$ cat config.mk
export PLATFORM = ihp-sg13g2
export DESIGN_NAME = alu_seq
export DESIGN_NICKNAME = d
export VERILOG_FILES = /design/src/rtl/alu_seq_pkg.sv /design/src/rtl/alu_seq_core.sv /design/src/rtl/alu_seq.sv
export SDC_FILE = /design/constraint.sdc
export NUM_CORES = 1
export LEC_CHECK = 0
export BUFFER_PORTS_ARGS = -buffer_cell sg13g2_buf_2
export CORE_ASPECT_RATIO = 1.4
export CORE_MARGIN = 22
export CORE_UTILIZATION = 49
export CTS_CLUSTER_DIAMETER = 30
export CTS_CLUSTER_SIZE = 6
export DETAILED_ROUTE_END_ITERATION = 10
export PLACE_DENSITY = 0.71
export SLEW_MARGIN = 20
export SYNTH_ARGS = -nofsm -noshare
export SYNTH_HDL_FRONTEND = slang
export SYNTH_SLANG_ARGS = --single-unit
$ cat constraint.sdc
create_clock -name clk -period 3.4 [get_ports clk]
set_clock_uncertainty 0.05 [all_clocks]
set_input_delay 0.68 -clock clk [delete_from_list [all_inputs] [get_ports clk]]
set_output_delay 0.68 -clock clk [all_outputs]
set_load 0.03 [all_outputs]
$ cat src/rtl/alu_seq_pkg.sv
// Shared types for the sequential ALU: opcode and FSM state encodings, flag bundle.
package alu_seq_pkg;

    typedef enum logic [2:0] {
        OP_ADD = 3'd0,
        OP_SUB = 3'd1,
        OP_AND = 3'd2,
        OP_OR  = 3'd3,
        OP_XOR = 3'd4,
        OP_SHL = 3'd5,
        OP_SHR = 3'd6,
        OP_MUL = 3'd7
    } opc_e;

    typedef enum logic [1:0] {
        ST_IDLE = 2'd0,
        ST_BUSY = 2'd1,
        ST_DONE = 2'd2
    } state_e;

    typedef struct packed {
        logic zero;
        logic neg;
        logic cout;
        logic ovf;
        logic err;
    } flags_t;

endpackage

$ cat src/rtl/alu_seq_core.sv
// Single-cycle combinational unit for ADD/SUB/AND/OR/XOR with carry and signed-overflow outputs.
module alu_seq_core
    import alu_seq_pkg::*;
#(
    parameter int WIDTH = 16
) (
    input  logic [WIDTH-1:0] a_i,
    input  logic [WIDTH-1:0] b_i,
    input  logic             cin_i,
    input  opc_e             opc_i,
    output logic [WIDTH-1:0] w_o,
    output logic             cout_o,
    output logic             ovf_o
);

    logic [WIDTH:0] sum;
    logic [WIDTH:0] dif;

    assign sum = {1'b0, a_i} + {1'b0, b_i} + {{WIDTH{1'b0}}, cin_i};
    assign dif = {1'b0, a_i} - {1'b0, b_i} - {{WIDTH{1'b0}}, cin_i};

    always_comb begin
        w_o    = '0;
        cout_o = 1'b0;
        ovf_o  = 1'b0;
        case (opc_i)
            OP_ADD: begin
                w_o    = sum[WIDTH-1:0];
                cout_o = sum[WIDTH];
                ovf_o  = (a_i[WIDTH-1] == b_i[WIDTH-1]) && (sum[WIDTH-1] != a_i[WIDTH-1]);
            end
            OP_SUB: begin
                // cout is "no borrow", i.e. the inverted top bit of the wide difference
                w_o    = dif[WIDTH-1:0];
                cout_o = ~dif[WIDTH];
                ovf_o  = (a_i[WIDTH-1] != b_i[WIDTH-1]) && (dif[WIDTH-1] != a_i[WIDTH-1]);
            end
            OP_AND:  w_o = a_i & b_i;
            OP_OR:   w_o = a_i | b_i;
            OP_XOR:  w_o = a_i ^ b_i;
            default: w_o = '0;
        endcase
    end

endmodule

$ cat src/rtl/alu_seq.sv
// Handshaked multi-cycle ALU: one-cycle logic/add/sub, bit-serial shifts and shift-add multiply.
// Define ALU_SEQ_MUL_EN to build the iterative multiplier; otherwise opcode 7 returns err=1.
module alu_seq
    import alu_seq_pkg::*;
#(
    parameter int WIDTH = 16,
    parameter int SHW   = $clog2(WIDTH)
) (
    input  logic             clk,
    input  logic             rst,
    input  logic             in_valid,
    output logic             in_ready,
    input  logic [WIDTH-1:0] a,
    input  logic [WIDTH-1:0] b,
    input  logic             cin,
    input  logic [2:0]       opc,
    output logic             out_valid,
    input  logic             out_ready,
    output logic [WIDTH-1:0] w,
    output logic             zero,
    output logic             neg,
    output logic             cout,
    output logic             ovf,
    output logic             err
);

`ifdef ALU_SEQ_MUL_EN
    localparam int CNT_W = $clog2(WIDTH + 1);
`else
    localparam int CNT_W = SHW;
`endif

    state_e             st_q, st_d;
    opc_e               op_q, op_d;
    logic [WIDTH-1:0]   sh_q, sh_d;
    logic [WIDTH-1:0]   w_q, w_d;
    logic [CNT_W-1:0]   cnt_q, cnt_d;
    flags_t             fl_q, fl_d;

`ifdef ALU_SEQ_MUL_EN
    logic [2*WIDTH-1:0] prod_q, prod_d, prod_nx;
    logic [WIDTH-1:0]   mcand_q, mcand_d;
    logic [WIDTH:0]     psum;
`endif

    logic [WIDTH-1:0]   core_w;
    logic               core_cout, core_ovf;
    logic [SHW-1:0]     amt;
    logic [WIDTH-1:0]   sh_step;
    logic               sh_out;
    logic               last;

    alu_seq_core #(.WIDTH(WIDTH)) u_core (
        .a_i    (a),
        .b_i    (b),
        .cin_i  (cin),
        .opc_i  (opc_e'(opc)),
        .w_o    (core_w),
        .cout_o (core_cout),
        .ovf_o  (core_ovf)
    );

    function automatic flags_t mk_flags(input logic [WIDTH-1:0] r, input logic c,
                                        input logic o, input logic e);
        flags_t f;
        f.zero = (r == '0);
        f.neg  = r[WIDTH-1];
        f.cout = c;
        f.ovf  = o;
        f.err  = e;
        return f;
    endfunction

    assign amt  = b[SHW-1:0];
    assign last = (cnt_q == CNT_W'(1));

    // One bit per cycle; the bit falling off the end becomes cout on the final step
    always_comb begin
        if (op_q == OP_SHL) begin
            sh_step = {sh_q[WIDTH-2:0], 1'b0};
            sh_out  = sh_q[WIDTH-1];
        end else begin
            sh_step = {1'b0, sh_q[WIDTH-1:1]};
            sh_out  = sh_q[0];
        end
    end

`ifdef ALU_SEQ_MUL_EN
    // prod_q = {partial sum, remaining multiplier bits}; add then shift right once per cycle
    assign psum    = {1'b0, prod_q[2*WIDTH-1:WIDTH]} + (prod_q[0] ? {1'b0, mcand_q} : '0);
    assign prod_nx = {psum, prod_q[WIDTH-1:1]};
`endif

    always_comb begin
        st_d  = st_q;
        op_d  = op_q;
        sh_d  = sh_q;
        cnt_d = cnt_q;
        w_d   = w_q;
        fl_d  = fl_q;
`ifdef ALU_SEQ_MUL_EN
        prod_d  = prod_q;
        mcand_d = mcand_q;
`endif
        unique case (st_q)
            ST_IDLE: begin
                if (in_valid) begin
                    op_d = opc_e'(opc);
                    case (opc_e'(opc))
                        OP_SHL, OP_SHR: begin
                            if (amt == '0) begin
                                w_d  = a;
                                fl_d = mk_flags(a, 1'b0, 1'b0, 1'b0);
                                st_d = ST_DONE;
                            end else begin
                                sh_d  = a;
                                cnt_d = CNT_W'(amt);
                                st_d  = ST_BUSY;
                            end
                        end
                        OP_MUL: begin
`ifdef ALU_SEQ_MUL_EN
                            mcand_d = a;
                            prod_d  = {{WIDTH{1'b0}}, b};
                            cnt_d   = CNT_W'(WIDTH);
                            st_d    = ST_BUSY;
`else
                            w_d  = '0;
                            fl_d = mk_flags('0, 1'b0, 1'b0, 1'b1);
                            st_d = ST_DONE;
`endif
                        end
                        default: begin
                            w_d  = core_w;
                            fl_d = mk_flags(core_w, core_cout, core_ovf, 1'b0);
                            st_d = ST_DONE;
                        end
                    endcase
                end
            end
            ST_BUSY: begin
                cnt_d = cnt_q - CNT_W'(1);
`ifdef ALU_SEQ_MUL_EN
                if (op_q == OP_MUL) begin
                    prod_d = prod_nx;
                    if (last) begin
                        w_d  = prod_nx[WIDTH-1:0];
                        fl_d = mk_flags(prod_nx[WIDTH-1:0], |prod_nx[2*WIDTH-1:WIDTH], 1'b0, 1'b0);
                        st_d = ST_DONE;
                    end
                end else
`endif
                begin
                    sh_d = sh_step;
                    if (last) begin
                        w_d  = sh_step;
                        fl_d = mk_flags(sh_step, sh_out, 1'b0, 1'b0);
                        st_d = ST_DONE;
                    end
                end
            end
            ST_DONE: begin
                if (out_ready) st_d = ST_IDLE;
            end
            default: st_d = ST_IDLE;
        endcase
    end

    always_ff @(posedge clk) begin
        if (rst) begin
            st_q  <= ST_IDLE;
            op_q  <= OP_ADD;
            sh_q  <= '0;
            cnt_q <= '0;
            w_q   <= '0;
            fl_q  <= '0;
`ifdef ALU_SEQ_MUL_EN
            prod_q  <= '0;
            mcand_q <= '0;
`endif
        end else begin
            st_q  <= st_d;
            op_q  <= op_d;
            sh_q  <= sh_d;
            cnt_q <= cnt_d;
            w_q   <= w_d;
            fl_q  <= fl_d;
`ifdef ALU_SEQ_MUL_EN
            prod_q  <= prod_d;
            mcand_q <= mcand_d;
`endif
        end
    end

    assign in_ready  = (st_q == ST_IDLE);
    assign out_valid = (st_q == ST_DONE);
    assign w         = w_q;
    assign zero      = fl_q.zero;
    assign neg       = fl_q.neg;
    assign cout      = fl_q.cout;
    assign ovf       = fl_q.ovf;
    assign err       = fl_q.err;

endmodule
$ cat ihp-sg13g2_excerpts/config.mk
# From ihp-sg13g2/config.mk (excerpt)
# A value set with ?= is a default, which the design's own settings replace.
export DONT_USE_CELLS += \
sg13g2_lgcp_1 \
sg13g2_sighold \
sg13g2_slgcp_1 \
sg13g2_dfrbp_2
export MIN_ROUTING_LAYER    ?= Metal2
export MAX_ROUTING_LAYER    ?= Metal5
$ cat ihp-sg13g2_excerpts/tech.lef
# From ihp-sg13g2/lef/sg13g2_tech.lef (excerpt)
LAYER Metal2
  TYPE ROUTING ;
  DIRECTION VERTICAL ;
  PITCH 0.48 ;
  WIDTH 0.20 ;
END Metal2
LAYER Metal3
  TYPE ROUTING ;
  DIRECTION HORIZONTAL ;
  PITCH 0.42 ;
  WIDTH 0.20 ;
END Metal3
LAYER Metal4
  TYPE ROUTING ;
  DIRECTION VERTICAL ;
  PITCH 0.48 ;
  WIDTH 0.20 ;
END Metal4
LAYER Metal5
  TYPE ROUTING ;
  DIRECTION HORIZONTAL ;
  PITCH 0.42 ;
  WIDTH 0.20 ;
END Metal5
# From ihp-sg13g2/lef/sg13g2_stdcell.lef (excerpt)
SITE CoreSite
  CLASS CORE ;
  SIZE 0.48 BY 3.78 ;
END CoreSite
$ cat ihp-sg13g2_excerpts/setRC.tcl
# From ihp-sg13g2/setRC.tcl (excerpt)
# Resistance in kohm and capacitance in pF, per um of wire. Final timing uses extracted values instead.
set_layer_rc -layer Metal2 -resistance 2.53519E-03 -capacitance 1.69121E-04
set_layer_rc -layer Metal3 -resistance 1.54329E-03 -capacitance 1.82832E-04
set_layer_rc -layer Metal4 -resistance 6.31424E-04 -capacitance 1.66454E-04
set_layer_rc -layer Metal5 -resistance 6.84051E-04 -capacitance 8.57431E-05
set_wire_rc -signal -resistance 2.07259E-03 -capacitance 1.73072E-04
set_wire_rc -clock -resistance 2.48603E-03 -capacitance 1.44812E-04
$ cat ihp-sg13g2_excerpts/cells.lib
/* Excerpt of the cell library that the flow read, with its values unchanged. Cells: for some kinds
   of gate, the type with the most total area after synthesis (run 1). It also covers part of the
   worst setup path after layout (run 1). Some of that path's arcs have their delay table, with only
   the index points near the path's slews and loads. Of an arc's conditions, only those that set its
   delay on the path are kept. Everything else is left out. */
/* ihp-sg13g2/lib/sg13g2_stdcell_typ_1p20V_25C.lib */
library (sg13g2_stdcell_typ_1p20V_25C) {
  delay_model : table_lookup;
  capacitive_load_unit (1,pf);
  leakage_power_unit : "1pW";
  time_unit : "1ns";
  voltage_unit : "1V";
  input_threshold_pct_fall : 50;
  input_threshold_pct_rise : 50;
  nom_temperature : 25;
  nom_voltage : 1.2;
  output_threshold_pct_fall : 50;
  output_threshold_pct_rise : 50;
  slew_lower_threshold_pct_fall : 20;
  slew_lower_threshold_pct_rise : 20;
  slew_upper_threshold_pct_fall : 80;
  slew_upper_threshold_pct_rise : 80;
  operating_conditions (sg13g2_stdcell_typ_1p20V_25C) {
    process : 1;
    temperature : 25;
    voltage : 1.2;
  }
  lu_table_template (TIMING_DELAY_7x7ds1) {
    variable_1 : input_net_transition;
    variable_2 : total_output_net_capacitance;
  }
  cell (sg13g2_a21oi_1) {
    area : 9.072;
    cell_leakage_power : 114.477;
    pin (Y) {
      direction : "output";
      function : "!((A1*A2)+B1)";
    }
    pin (A1) {
      direction : "input";
      capacitance : 0.00301392;
      rise_capacitance : 0.00298592;
      fall_capacitance : 0.00304192;
    }
    pin (A2) {
      direction : "input";
      capacitance : 0.00304949;
      rise_capacitance : 0.00309582;
      fall_capacitance : 0.00300316;
    }
    pin (B1) {
      direction : "input";
      capacitance : 0.00287829;
      rise_capacitance : 0.0029488;
      fall_capacitance : 0.00280779;
    }
  }
  cell (sg13g2_a221oi_1) {
    area : 14.5152;
    pin (Y) {
      direction : "output";
      function : "!((A1*A2)+(B1*B2)+C1)";
      timing () {
        related_pin : "B2";
        timing_sense : negative_unate;
        timing_type : combinational;
        when : "(A1 * !A2 * B1 * !C1)";
        cell_rise (TIMING_DELAY_7x7ds1) {
          index_1 ("0.0186, 0.0966");
          index_2 ("0.001, 0.0234");
          values ( \
            "0.107336, 0.3069", \
            "0.136267, 0.33759" \
          );
        }
      }
    }
    pin (A1) {
      direction : "input";
      capacitance : 0.00296655;
      rise_capacitance : 0.00294125;
      fall_capacitance : 0.00299185;
    }
    pin (A2) {
      direction : "input";
      capacitance : 0.00300247;
      rise_capacitance : 0.00305076;
      fall_capacitance : 0.00295419;
    }
    pin (B1) {
      direction : "input";
      capacitance : 0.00292453;
      rise_capacitance : 0.00291621;
      fall_capacitance : 0.00293285;
    }
    pin (B2) {
      direction : "input";
      capacitance : 0.00302059;
      rise_capacitance : 0.00308525;
      fall_capacitance : 0.00295594;
    }
    pin (C1) {
      direction : "input";
      capacitance : 0.0028559;
      rise_capacitance : 0.00293337;
      fall_capacitance : 0.00277843;
    }
  }
  cell (sg13g2_buf_1) {
    area : 7.2576;
    pin (X) {
      direction : "output";
      function : "A";
      timing () {
        related_pin : "A";
        timing_sense : positive_unate;
        timing_type : combinational;
        cell_fall (TIMING_DELAY_7x7ds1) {
          index_1 ("0.0186, 0.0966");
          index_2 ("0.001, 0.0234");
          values ( \
            "0.0526983, 0.107891", \
            "0.0854813, 0.142136" \
          );
        }
      }
    }
    pin (A) {
      direction : "input";
      capacitance : 0.00226339;
      rise_capacitance : 0.00229273;
      fall_capacitance : 0.00223405;
    }
  }
  cell (sg13g2_dfrbpq_1) {
    area : 48.9888;
    cell_leakage_power : 510.516;
    pin (Q) {
      direction : "output";
      function : "IQ";
    }
    pin (CLK) {
      direction : "input";
      capacitance : 0.00276968;
      rise_capacitance : 0.00296935;
      fall_capacitance : 0.00253673;
    }
    pin (D) {
      direction : "input";
      capacitance : 0.00141962;
      rise_capacitance : 0.00140953;
      fall_capacitance : 0.00142972;
    }
    pin (RESET_B) {
      direction : "input";
      capacitance : 0.00508666;
      rise_capacitance : 0.00509659;
      fall_capacitance : 0.00507838;
    }
    ff (IQ,IQN) {
      clear : "RESET_B'";
      clocked_on : "CLK";
      next_state : "D";
    }
  }
  cell (sg13g2_mux2_1) {
    area : 18.144;
    pin (X) {
      direction : "output";
      function : "(!S*A0)+(S*A1)";
      timing () {
        related_pin : "S";
        timing_sense : positive_unate;
        timing_type : combinational;
        when : "(!A0 * A1)";
        cell_fall (TIMING_DELAY_7x7ds1) {
          index_1 ("0.0186, 0.0966");
          index_2 ("0.001, 0.0234");
          values ( \
            "0.108231, 0.174103", \
            "0.13872, 0.20482" \
          );
        }
      }
    }
    pin (A0) {
      direction : "input";
      capacitance : 0.00278055;
      rise_capacitance : 0.00282301;
      fall_capacitance : 0.00273808;
    }
    pin (A1) {
      direction : "input";
      capacitance : 0.00288461;
      rise_capacitance : 0.0029269;
      fall_capacitance : 0.00284232;
    }
    pin (S) {
      direction : "input";
      capacitance : 0.00505031;
      rise_capacitance : 0.00509659;
      fall_capacitance : 0.00500403;
    }
  }
  cell (sg13g2_nand2_1) {
    area : 7.2576;
    cell_leakage_power : 81.2456;
    pin (Y) {
      direction : "output";
      function : "!(A*B)";
    }
    pin (A) {
      direction : "input";
      capacitance : 0.00288593;
      rise_capacitance : 0.00292764;
      fall_capacitance : 0.00284422;
    }
    pin (B) {
      direction : "input";
      capacitance : 0.00297812;
      rise_capacitance : 0.00309603;
      fall_capacitance : 0.0028602;
    }
  }
  cell (sg13g2_nor2_1) {
    area : 7.2576;
    cell_leakage_power : 82.9235;
    pin (Y) {
      direction : "output";
      function : "!(A+B)";
    }
    pin (A) {
      direction : "input";
      capacitance : 0.00304068;
      rise_capacitance : 0.00301218;
      fall_capacitance : 0.00306918;
    }
    pin (B) {
      direction : "input";
      capacitance : 0.00291906;
      rise_capacitance : 0.00299277;
      fall_capacitance : 0.00284534;
    }
  }
  cell (sg13g2_o21ai_1) {
    area : 9.072;
    cell_leakage_power : 126.64;
    pin (Y) {
      direction : "output";
      function : "!((A1+A2)*B1)";
      timing () {
        related_pin : "A2";
        timing_sense : negative_unate;
        timing_type : combinational;
        cell_rise (TIMING_DELAY_7x7ds1) {
          index_1 ("0.0186, 0.0966, 0.174, 0.3294");
          index_2 ("0.001, 0.0234, 0.039");
          values ( \
            "0.0584838, 0.216364, 0.323736", \
            "0.0878974, 0.251992, 0.359716", \
            "0.108542, 0.286795, 0.394957", \
            "0.138326, 0.351492, 0.466028" \
          );
        }
      }
    }
    pin (A1) {
      direction : "input";
      capacitance : 0.00337155;
      rise_capacitance : 0.00346418;
      fall_capacitance : 0.00327892;
    }
    pin (A2) {
      direction : "input";
      capacitance : 0.0033406;
      rise_capacitance : 0.00352754;
      fall_capacitance : 0.00315366;
    }
    pin (B1) {
      direction : "input";
      capacitance : 0.00320963;
      rise_capacitance : 0.00329962;
      fall_capacitance : 0.00311964;
    }
  }
}
Use of the excerpt's cells after synthesis (run 1):

Instances and area
* dfrbpq_1: number 45, area 2204.5 µm²
* nor2_1: number 113, area 820.1 µm²
* o21ai_1: number 81, area 734.8 µm²
* a21oi_1: number 76, area 689.5 µm²
* nand2_1: number 90, area 653.2 µm²
* mux2_1: number 30, area 544.3 µm²
* a221oi_1: number 27, area 391.9 µm²
* buf_1: number 52, area 377.4 µm²
* types not in the excerpt (30): number 358, area 3880.2 µm²
* total: number 872, area 10295.9 µm²

Worst setup path after layout (run 1), arc by arc:

With extracted wires. A load is pins plus wire; the timer also models wire resistance, so a delay can differ from the table's value at that load.

* kind: input to register
* input arrival: 0.6800 ns

Arc by arc
* buf_2: pins A -> X, edge in and out fall -> fall, wire delay to the input 0.0000 ns, slew at the input 0.0001 ns, load 0.0297 pF, arc delay 0.0905 ns, output arrival 0.7705 ns
* buf_1: pins A -> X, edge in and out fall -> fall, wire delay to the input 0.0006 ns, slew at the input 0.0570 ns, load 0.0148 pF, arc delay 0.1032 ns, output arrival 0.8743 ns
* or2_1: pins B -> X, edge in and out fall -> fall, wire delay to the input 0.0001 ns, slew at the input 0.0547 ns, load 0.0080 pF, arc delay 0.1210 ns, output arrival 0.9954 ns
* o21ai_1: pins A2 -> Y, edge in and out fall -> rise, wire delay to the input 0.0000 ns, slew at the input 0.0413 ns, load 0.0264 pF, arc delay 0.2475 ns, output arrival 1.2430 ns
* nor3_1: pins B -> Y, edge in and out rise -> fall, wire delay to the input 0.0005 ns, slew at the input 0.2846 ns, load 0.0042 pF, arc delay 0.1019 ns, output arrival 1.3453 ns
* a221oi_1: pins B2 -> Y, edge in and out fall -> rise, wire delay to the input 0.0000 ns, slew at the input 0.0707 ns, load 0.0110 pF, arc delay 0.2162 ns, output arrival 1.5615 ns
* a221oi_1: pins B1 -> Y, edge in and out rise -> fall, wire delay to the input 0.0001 ns, slew at the input 0.1989 ns, load 0.0165 pF, arc delay 0.1902 ns, output arrival 1.7518 ns
* o21ai_1: pins A2 -> Y, edge in and out fall -> rise, wire delay to the input 0.0004 ns, slew at the input 0.1529 ns, load 0.0227 pF, arc delay 0.2718 ns, output arrival 2.0240 ns
* nand2_2: pins A -> Y, edge in and out rise -> fall, wire delay to the input 0.0003 ns, slew at the input 0.2577 ns, load 0.0053 pF, arc delay 0.0846 ns, output arrival 2.1089 ns
* a221oi_1: pins B2 -> Y, edge in and out fall -> rise, wire delay to the input 0.0000 ns, slew at the input 0.0637 ns, load 0.0180 pF, arc delay 0.2763 ns, output arrival 2.3853 ns
* a21oi_2: pins A2 -> Y, edge in and out rise -> fall, wire delay to the input 0.0002 ns, slew at the input 0.2812 ns, load 0.0152 pF, arc delay 0.1471 ns, output arrival 2.5326 ns
* mux2_1: pins S -> X, edge in and out fall -> fall, wire delay to the input 0.0002 ns, slew at the input 0.0903 ns, load 0.0039 pF, arc delay 0.1447 ns, output arrival 2.6776 ns
* a221oi_1: pins B2 -> Y, edge in and out fall -> rise, wire delay to the input 0.0000 ns, slew at the input 0.0374 ns, load 0.0029 pF, arc delay 0.1313 ns, output arrival 2.8089 ns

* arrival time: 2.8090 ns
* required time: 3.3820 ns
* setup slack: 0.5730 ns

==> results of run 1 <==
path summary, 6_finish.rpt:
| check | startpoint | end |
|---|---|---|
| min reg2reg | w[12] | w[12] |
| max | b[2] | ovf |
| max reg2reg | st_q[1] | zero |
| min | w[12] | w[12] |
layout by cell type, fill, tap and decap left out, drive strengths merged:
master,synthesis,layout
dfrbpq,45,45
a221oi,27,27
a21oi,77,77
and3,8,8
nand3,35,35
nand2,93,93
and4,6,6
nand4,9,9
xnor2,19,19
nor2b,26,26
and2,19,19
nand2b,22,22
a21o,15,15
or3,4,4
mux2,31,31
or2,19,19
a22oi,21,21
nor2,114,114
nor4,20,20
inv,30,33
tiehi,1,45
buf,85,136
or4,1,1
o21ai,81,81
xor2,9,9
nor3,50,50
nand3b,5,5
sequential cells by signal, indices dropped and copies added, names as in the netlist:
| signal | flops |
|---|---|
| ovf | 1 |
| sh_q | 16 |
| st_q | 2 |
| zero | 1 |
| neg | 1 |
| cout | 1 |
| cnt_q | 4 |
| op_q | 3 |
| err | 1 |
| w | 15 |
power breakdown:
group	internal (uW)	switching, uW
combinational	190	312
clock	197	130
sequential	774	22.5
metrics by stage:
step / instances / setup WS, ns / power, uW / hold WS [ns]
after global routing: 970 / 0.359 / 1710 / 0.251
after floorplan: 916 / 0.829 / 1190 / 0.230
after detailed placement: 958 / 0.404 / 1300 / 0.237
final: 970 / 0.573 / 1630 / 0.241
after global placement: 958 / 0.423 / 1300 / 0.231
after CTS: 970 / 0.592 / 1630 / 0.246
layer usage:
| metal | vias to the layer above | wire [um] | GRT usage (%) |
|---|---|---|---|
| Metal1 | 3215 | - | - |
| Metal2 | 2971 | 12800 | 26.3 |
| Metal3 | 300 | 10700 | 13.7 |
| Metal4 | 2 | 1930 | 0.272 |
| Metal5 | - | 19 | 0 |
final cells by class:
type	count	share of cell area [%]
tie cells	45	3.00
clock buffers	9	1.95
repair buffers	127	9.51
inverters	30	1.52
flip-flops and latches	45	20.2
multi-input cells	711	63.6
clock inverters	3	0.150
cell families after synthesis:
logic type	Yosys count	synth area share, %
multiplexers	31	5.48
other	1	0.0705
XOR/XNOR	28	3.95
flip-flops	45	21.4
AND/OR/NAND/NOR	431	36.1
AO/OA/AOI/OAI	221	21.8
buffers and inverters	115	11.2
worst min-delay path, stage by stage, from the launching register on:
cell and delay, ns:
dfrbpq_1 0.17, nand2_1 0.04, a21oi_1 0.05
==> impl_metrics.csv, run 1 <==
group,metric,value,unit
setup_path,cp.arrival,2.81,ns
clocking,cts-buffers-inserted,9,
layout,multi_input_area,6930,sq um
synthesis,synth_ff_type,"dfrbpq_1",
floorplan,io_pins,63,
setup_path,path_max_fanout,7,
synthesis,syn_area_per_cell,11.8,sq um
sta,min_period,2.83,ns
placed_design,port-buffer-count,62,
routing,wl_per_cell,26.3,um
global_route,track_usage,9.63,%
sta,relSlewSlack,83.6,%
setup_path,crit_family,"compound AO/OA/AOI/OAI gates",
synthesis,synth_most_common_cell,"nor2_1",
routing,ant_nets,0,
setup_path,r2r_cells,10,
synthesis,ys_seq_elements,45,
routing,drc_errors,0,
clocking,cts_resized,0,
clocking,cts-root-buf,"buf_8",
setup_path,cp-start-kind,"input pin",
floorplan,die-area,35900,sq um
setup_path,path_class,"in -> reg",
synthesis,yosysTopAreaCellShare,21.4,%
layout,fin_area,10900,sq um
layout,final_util,52.3,%
layout,nets,1009,
routing,vias,6488,
synthesis,synth.area.top_cells,"dfrbpq_1 (21%), nor2_1 (8.0%), o21ai_1 (7.1%), a21oi_1 (6.7%), nand2_1 (6.3%)",
global_route,grt_pass1_wl,40100,um
synthesis,synth_cell_types,38,
global_route,grt_max_degree,9,
global_route,grt_pass1_vias,6191,
setup_path,crit_buf_inv,2,
setup_path,crit_cells,13,
floorplan,coreArea,20800,sq um
clocking,postCtsHoldBufs,0,
clocking,clockBufferDepth,2,
routing,via_per_inst,6.69,
layout,syn2layout_area_growth,5.80,%
floorplan,placementRows,45,
setup_path,endpoint_kind,"flip-flop",
setup_path,cpPeakStageDelay,0.28,ns
clocking,cts_tree,"built",
sta,worstMarginPinSlew,0.410,ns
synthesis,yosysWarnings,1,
routing,first_iter_violations,482,
sta,fmax,354,MHz
sta,hold_viol,0,
power_and_ir_drop,p_leak,0.639,uW
placed_design,gp_congestion,0.533,
sta,rsz0062_at_grt,"false",
placed_design,dpl-instance-area,10700,sq um
sta,tns,0,ns
worst_hold_path,min_path_type,"reg -> reg",
routing,routed_wl,25500,um
power_and_ir_drop,max-vdd-ir-drop,3.90,mV
synthesis,synthTopCellsByCount,"nor2_1 (113), nand2_1 (90), o21ai_1 (81)",
setup_path,r2r_slack,1.18,ns
flow_run,cap_violations,0,
placed_design,hpwl,21200,um
sta,finalSetupViolCount,0,
setup_path,worstPathCellList,"buf_2 -> buf_1 -> or2_1 -> o21ai_1 -> nor3_1 -> a221oi_1 -> a221oi_1 -> o21ai_1 -> nand2_2 -> a221oi_1 -> a21oi_2 -> mux2_1 -> a221oi_1",
power_and_ir_drop,power_density,149,nW/um^2
run_status,status,"completed",
floorplan,start_util,49.5,%
layout,antenna_cells,0,
setup_path,critical-path-slowest-cell,"a221oi_1",
clocking,h-tree-depth,3,
layout,seqCellArea,2200,sq um
floorplan,die_w,167,um
synthesis,syn_area,10300,sq um
synthesis,synth_seq_area_share,21.4,%
floorplan,tapCellCount,0,
worst_hold_path,min_path_cells,2,
floorplan,die_h,216,um
layout,fillerInstances,1365,
sta,final.period_utilization,83.1,%
clocking,clock_latency,0.17,ns
clocking,clk_pin_slew_worst_paths,0.03,ns
synthesis,netlist_instances,872,
sta,maxSlewViolCount,0,
sta,drv_fanout,0,
setup_path,crit_top_cell,"a221oi_1",
synthesis,yosysTopAreaCell,"dfrbpq_1",
clocking,postCtsSetupBuffers,0,
global_route,antenna_found_initial,0,
clocking,clock_sinks,45,
layout,final_layout_size_suffix_gt1_share,8.45,%
setup_path,worstPathRequired,3.38,ns
routing,dr.pass1.iters,4,
global_route,grt_overflow,0,
No activity file was read; power rests on OpenSTA's default activity.
==> inputs of run 2 (changes only) <==
- clock period: 3.4 -> 2.93 ns (I/O delays scaled with it)
==> run 2 against run 1 <==
Worst setup slack lost 0.48 ns. Power increased by 17%. Sequential cell count did not move. Wire length grew 0.36%. Sequential power rose by 16%. Register-to-register slack got worse by 0.44 ns. Critical path depth is 1 lower. Non-clock buffer count rose by 23. Highest routed layer is now Metal4.
==> impl_metrics.csv, run 2 (synthesis gave the netlist of run 1 again) <==
group,metric,value,unit
clocking,clock_sinks,45,
setup_path,crit_family,"compound AO/OA/AOI/OAI gates",
power_and_ir_drop,max-vdd-ir-drop,3.52,mV
placed_design,port-buffer-count,62,
power_and_ir_drop,power_density,173,nW/um^2
setup_path,cp.arrival,2.83,ns
sta,setup_slack,0.0941,ns
layout,multi_input_area,6930,sq um
clocking,clock_latency,0.17,ns
clocking,postCtsSetupBuffers,0,
floorplan,io_pins,63,
sta,drv_fanout,0,
global_route,track_usage,9.58,%
run_status,status,"completed",
routing,ant_nets,0,
sta,min_period,2.84,ns
sta,relSlewSlack,84.4,%
sta,hold_viol,0,
floorplan,die_w,167,um
placed_design,hpwl,21400,um
clocking,cts-buffers-inserted,9,
clocking,h-tree-depth,3,
routing,wl_metal2,13100,um
floorplan,placementRows,45,
routing,first_iter_violations,510,
placed_design,post-place-ws,0.0185,ns
setup_path,worstPathRequired,2.92,ns
layout,largest_reg_flops,16,
routing,routed_wl,25600,um
power_and_ir_drop,total_power,1910,uW
clocking,clockBufferDepth,2,
routing,highest_layer,"Metal4",
routing,drc_errors,0,
sta,worstMarginPinSlew,0.391,ns
worst_hold_path,min_path_type,"reg -> reg",
routing,wl_per_cell,25.8,um
floorplan,die_h,216,um
routing,via_per_inst,6.57,
sta,final.period_utilization,96.8,%
floorplan,coreArea,20800,sq um
routing,dr.pass1.iters,5,
layout,antenna_cells,0,
setup_path,path_class,"in -> reg",
sta,tns,0,ns
placed_design,dpl-instance-area,10800,sq um
setup_path,path_max_fanout,7,
floorplan,start_util,49.5,%
layout,final_layout_size_suffix_gt1_share,8.26,%
sta,rsz0062_at_grt,"false",
floorplan,die-area,35900,sq um
layout,final_common_cell,"nor2_1",
routing,wl_metal3,10600,um
setup_path,endpoint_kind,"flip-flop",
setup_path,cpPeakStageDelay,0.33,ns
clocking,postCtsHoldBufs,0,
setup_path,critical-path-slowest-cell,"a221oi_1",
layout,seqCellArea,2200,sq um
flow_run,cap_violations,0,
layout,fin_area,11100,sq um
layout,largest_register,"sh_q",
layout,fillerInstances,1326,
clocking,clk_pin_slew_worst_paths,0.03,ns
clocking,cts_resized,0,
sta,fmax,353,MHz
setup_path,cp-start-kind,"input pin",
global_route,grt_max_degree,9,
setup_path,crit_buf_inv,1,
clocking,cts_tree,"built",
setup_path,cp-startpoint,"b[1]",
setup_path,worstPathCellList,"buf_2 -> nand2b_1 -> nand4_1 -> a221oi_1 -> o21ai_1 -> a221oi_1 -> xor2_1 -> a221oi_1 -> nand4_1 -> nor4_1 -> nand4_1 -> o21ai_1",
layout,syn2layout_area_growth,7.42,%
layout,nets,1032,
global_route,grt_pass1_wl,40100,um
clocking,cts-root-buf,"buf_8",
global_route,grt_overflow,0,
sta,finalSetupViolCount,0,
global_route,antenna_found_initial,0,
worst_hold_path,hold_start,"w[7]",
global_route,grt_pass1_vias,6287,
layout,final_cell_mix,"nor2_1 (113), nand2_1 (90), buf_1 (87)",
sta,maxSlewViolCount,0,
placed_design,gp_congestion,0.537,
power_and_ir_drop,p_leak,0.637,uW
routing,dr_wl_metal4,1870,um
routing,vias,6522,
floorplan,tapCellCount,0,
setup_path,r2r_start,"st_q[1]",
==> run 2: cell count changes in the layout (fill, tap and decap cells not counted), sizes merged <==
| cell | delta |
|---|---|
| buf | +23 |
==> run 2: power by group <==
part	switching, uW	internal (uW)	total [uW]
clock network	159	229	388
logic	370	228	598
registers	24.9	898	923
total	554	1350	1910
==> run 2: worst register-to-register path: stages, from the launching register on <==
cell and delay [ns]:
dfrbpq_1 0.21, nand2b_1 0.19, nor2_1 0.20, o21ai_1 0.17
and2_1 0.13, a21oi_1 0.18, and4_1 0.20, nand4_1 0.13
nor4_1 0.31, nand4_1 0.17, o21ai_1 0.12
==> run 2: path summary, 6_finish.rpt <==
path | endpoint | slack [ns] | cells after the start
setup / recovery | zero | 0.09 | 12
hold / removal | w[7] | 0.24 | 2
setup reg to reg | zero | 0.74 | 10
hold reg to reg | w[7] | 0.24 | 2
==> run 2: layout make-up <==
class | count | area share (%)
Clock inverter | 3 | 0.148
Sequential cell | 45 | 19.9
Inverter | 30 | 1.49
Tie cell | 45 | 2.95
Clock buffer | 9 | 1.92
Multi-Input combinational cell | 711 | 62.7
Timing Repair Buffer | 150 | 10.9
==> run 2: per-stage QoR <==
stage	instances	hold WS [ns]	util [%]
2_1_floorplan	916	0.230	-
3_3_place_gp	981	0.232	52.0
3_5_place_dp	981	0.236	52.0
4_1_cts	993	0.245	53.1
5_1_grt	993	0.258	53.1
6_report	993	0.241	53.1
==> run 2: routing by layer <==
layer   vias to the layer above  track usage, %
Metal1                     3263               -
Metal4                        0           0.259
Metal5                        -               0
Metal2                     2967            26.1
Metal3                      292            13.7
==> inputs of run 3 (changes only) <==
- clock period: 2.93 -> 3.1 ns (I/O delays scaled with it)
==> run 3 against run 2 <==
Worst hold slack about the same. Sequential power decreased by 5.4%. First-iteration DRC count decreased by 11%. Clock power decreased by 5.9%. Sequential cell count unchanged. Clock-buffer cell count unchanged. Final area decreased by 1.0%. Combinational power decreased by 7.7%. Worst setup slack improved by 0.24 ns. Critical path type unchanged. Wire length decreased by 2.8%.
==> impl_metrics.csv, run 3 (synthesis gave the netlist of run 1 again) <==
group,metric,value,unit
routing,via_per_inst,6.56,
setup_path,cpPeakStageDelay,0.27,ns
worst_hold_path,min_path_cells,2,
clocking,h-tree-depth,3,
sta,rsz0062_at_grt,"false",
worst_hold_path,min_path_type,"reg -> reg",
sta,tns,0,ns
setup_path,r2r_cells,12,
layout,largest_reg_flops,16,
setup_path,cp.arrival,2.77,ns
power_and_ir_drop,p_leak,0.642,uW
clocking,postCtsSetupBuffers,0,
floorplan,die_h,216,um
sta,final.period_utilization,89.3,%
placed_design,port-buffer-count,62,
clocking,cts_tree,"built",
setup_path,r2r_slack,0.73,ns
routing,first_iter_violations,456,
clocking,cts_resized,0,
setup_path,cp-startpoint,"b[1]",
setup_path,crit_family,"compound AO/OA/AOI/OAI gates",
run_status,status,"completed",
layout,final_util,52.6,%
global_route,metal4_usage,0.466,%
routing,wl_metal3,10400,um
sta,min_period,2.77,ns
setup_path,crit_buf_inv,1,
routing,wl_per_cell,25.5,um
power_and_ir_drop,max-vdd-ir-drop,4.98,mV
global_route,use_metal2,25.2,%
power_and_ir_drop,power_frac_clock,20.4,%
flow_run,cap_violations,0,
sta,maxSlewViolCount,0,
global_route,antenna_found_initial,0,
setup_path,rr_endpoint,"zero",
sta,hold_viol,0,
layout,final_cell_mix,"nor2_1 (113), nand2_1 (90), o21ai_1 (81)",
power_and_ir_drop,power_density,164,nW/um^2
clocking,clock_sinks,45,
placed_design,post-place-ws,0.192,ns
placed_design,dpl-instance-area,10700,sq um
layout,final_common_cell,"nor2_1",
clocking,clock_latency,0.17,ns
routing,dr.pass1.iters,4,
placed_design,gp_congestion,0.528,
routing,ant_nets,0,
setup_path,endpoint_kind,"flip-flop",
setup_path,worstPathRequired,3.10,ns
sta,finalSetupViolCount,0,
setup_path,critical-path-slowest-cell,"nor4_1",
layout,syn2layout_area_growth,6.29,%
routing,drc_errors,0,
routing,wl_metal2,12800,um
global_route,grt_max_degree,9,
layout,fin_area,10900,sq um
sta,worstMarginPinSlew,0.525,ns
power_and_ir_drop,combPwrFrac,30.8,%
clocking,clockBufferDepth,2,
setup_path,path_class,"in -> reg",
floorplan,die_w,167,um
layout,largest_register,"sh_q",
placed_design,hpwl,20700,um
routing,dr_wl_metal4,1740,um
power_and_ir_drop,share_seq_of_total_power,48.8,%
global_route,grt_pass1_wl,38900,um
floorplan,coreArea,20800,sq um
routing,vias,6414,
clocking,postCtsHoldBufs,0,
floorplan,tapCellCount,0,
setup_path,crit_end,"zero",
floorplan,start_util,49.5,%
layout,nets,1016,
routing,routed_wl,24900,um
layout,final_layout_size_suffix_gt1_share,8.39,%
power_and_ir_drop,internal_power,1280,uW
layout,antenna_cells,0,
global_route,track_usage,9.28,%
floorplan,placementRows,45,
floorplan,io_pins,63,
sta,setup_slack,0.332,ns
power_and_ir_drop,p_sw_share,28.7,%
global_route,grt_pass1_vias,6095,
clocking,clk_pin_slew_worst_paths,0.03,ns
sta,drv_fanout,0,
power_and_ir_drop,switchingPower,514,uW
setup_path,crit_cells,12,
setup_path,worstPathCellList,"buf_2 -> nor2b_1 -> nor2_1 -> a221oi_1 -> o21ai_1 -> a221oi_1 -> xor2_1 -> a221oi_1 -> nand4_1 -> nor4_1 -> nand4_1 -> o21ai_1",
setup_path,r2r_start,"st_q[0]",
setup_path,cp-start-kind,"input pin",
global_route,use_metal3,13.2,%
global_route,grt_overflow,0,
setup_path,crit_top_cell,"a221oi_1",
setup_path,path_max_fanout,7,
global_route,grt_busiest_layer,"Metal2",
clocking,cts-root-buf,"buf_8",
floorplan,die-area,35900,sq um
sta,fmax,361,MHz
clocking,cts-buffers-inserted,9,
sta,relSlewSlack,79.1,%
-- run 3: final cells by class --
cell class | instances | area [sq um]
inverter | 30 | 165
multi-input combinational | 711 | 6930
timing repair buffer | 134 | 1090
sequential | 45 | 2200
tie | 45 | 327
fill | 1352 | 9880
clock inverter | 3 | 16.3
clock buffer | 9 | 212
-- run 3: routing by layer --
metal / up-vias / share of wire, %
Metal1: 3233 / -
Metal5: - / 0
Metal4: 0 / 7.0
Metal3: 265 / 42
Metal2: 2916 / 51
-- run 3: tightest hold or removal path: stages, from the launching register on --
cell and delay (ns):
dfrbpq_1 0.17, nand2_1 0.03, a21oi_1 0.05
-- run 3: power by group through the flow --
stage / logic [uW] / clock network, uW / registers (uW)
6_report: 552 / 365 / 873
5_1_grt: 609 / 396 / 877
4_1_cts: 546 / 369 / 873
3_5_place_dp: 544 / 0 / 880
3_3_place_gp: 541 / 0 / 879
2_1_floorplan: 408 / 0 / 892
-- run 3: worst min path at each step --
stage | start | end | slack [ns]
5_1_grt | w[10] | w[10] | 0.26
4_1_cts | w[9] | w[9] | 0.25
3_3_place_gp | w[7] | w[7] | 0.23
2_1_floorplan | op_q[0] | op_q[0] | 0.23
3_5_place_dp | w[9] | w[9] | 0.24
6_report | w[9] | w[9] | 0.24
-- run 3: through the flow --
step           hold slack [ns]  power, uW  std cells
4_1_cts                  0.246       1790        977
5_1_grt                  0.260       1880        977
3_5_place_dp             0.238       1420        965
2_1_floorplan            0.230       1300        916
6_report                 0.241       1790        977
3_3_place_gp             0.234       1420        965
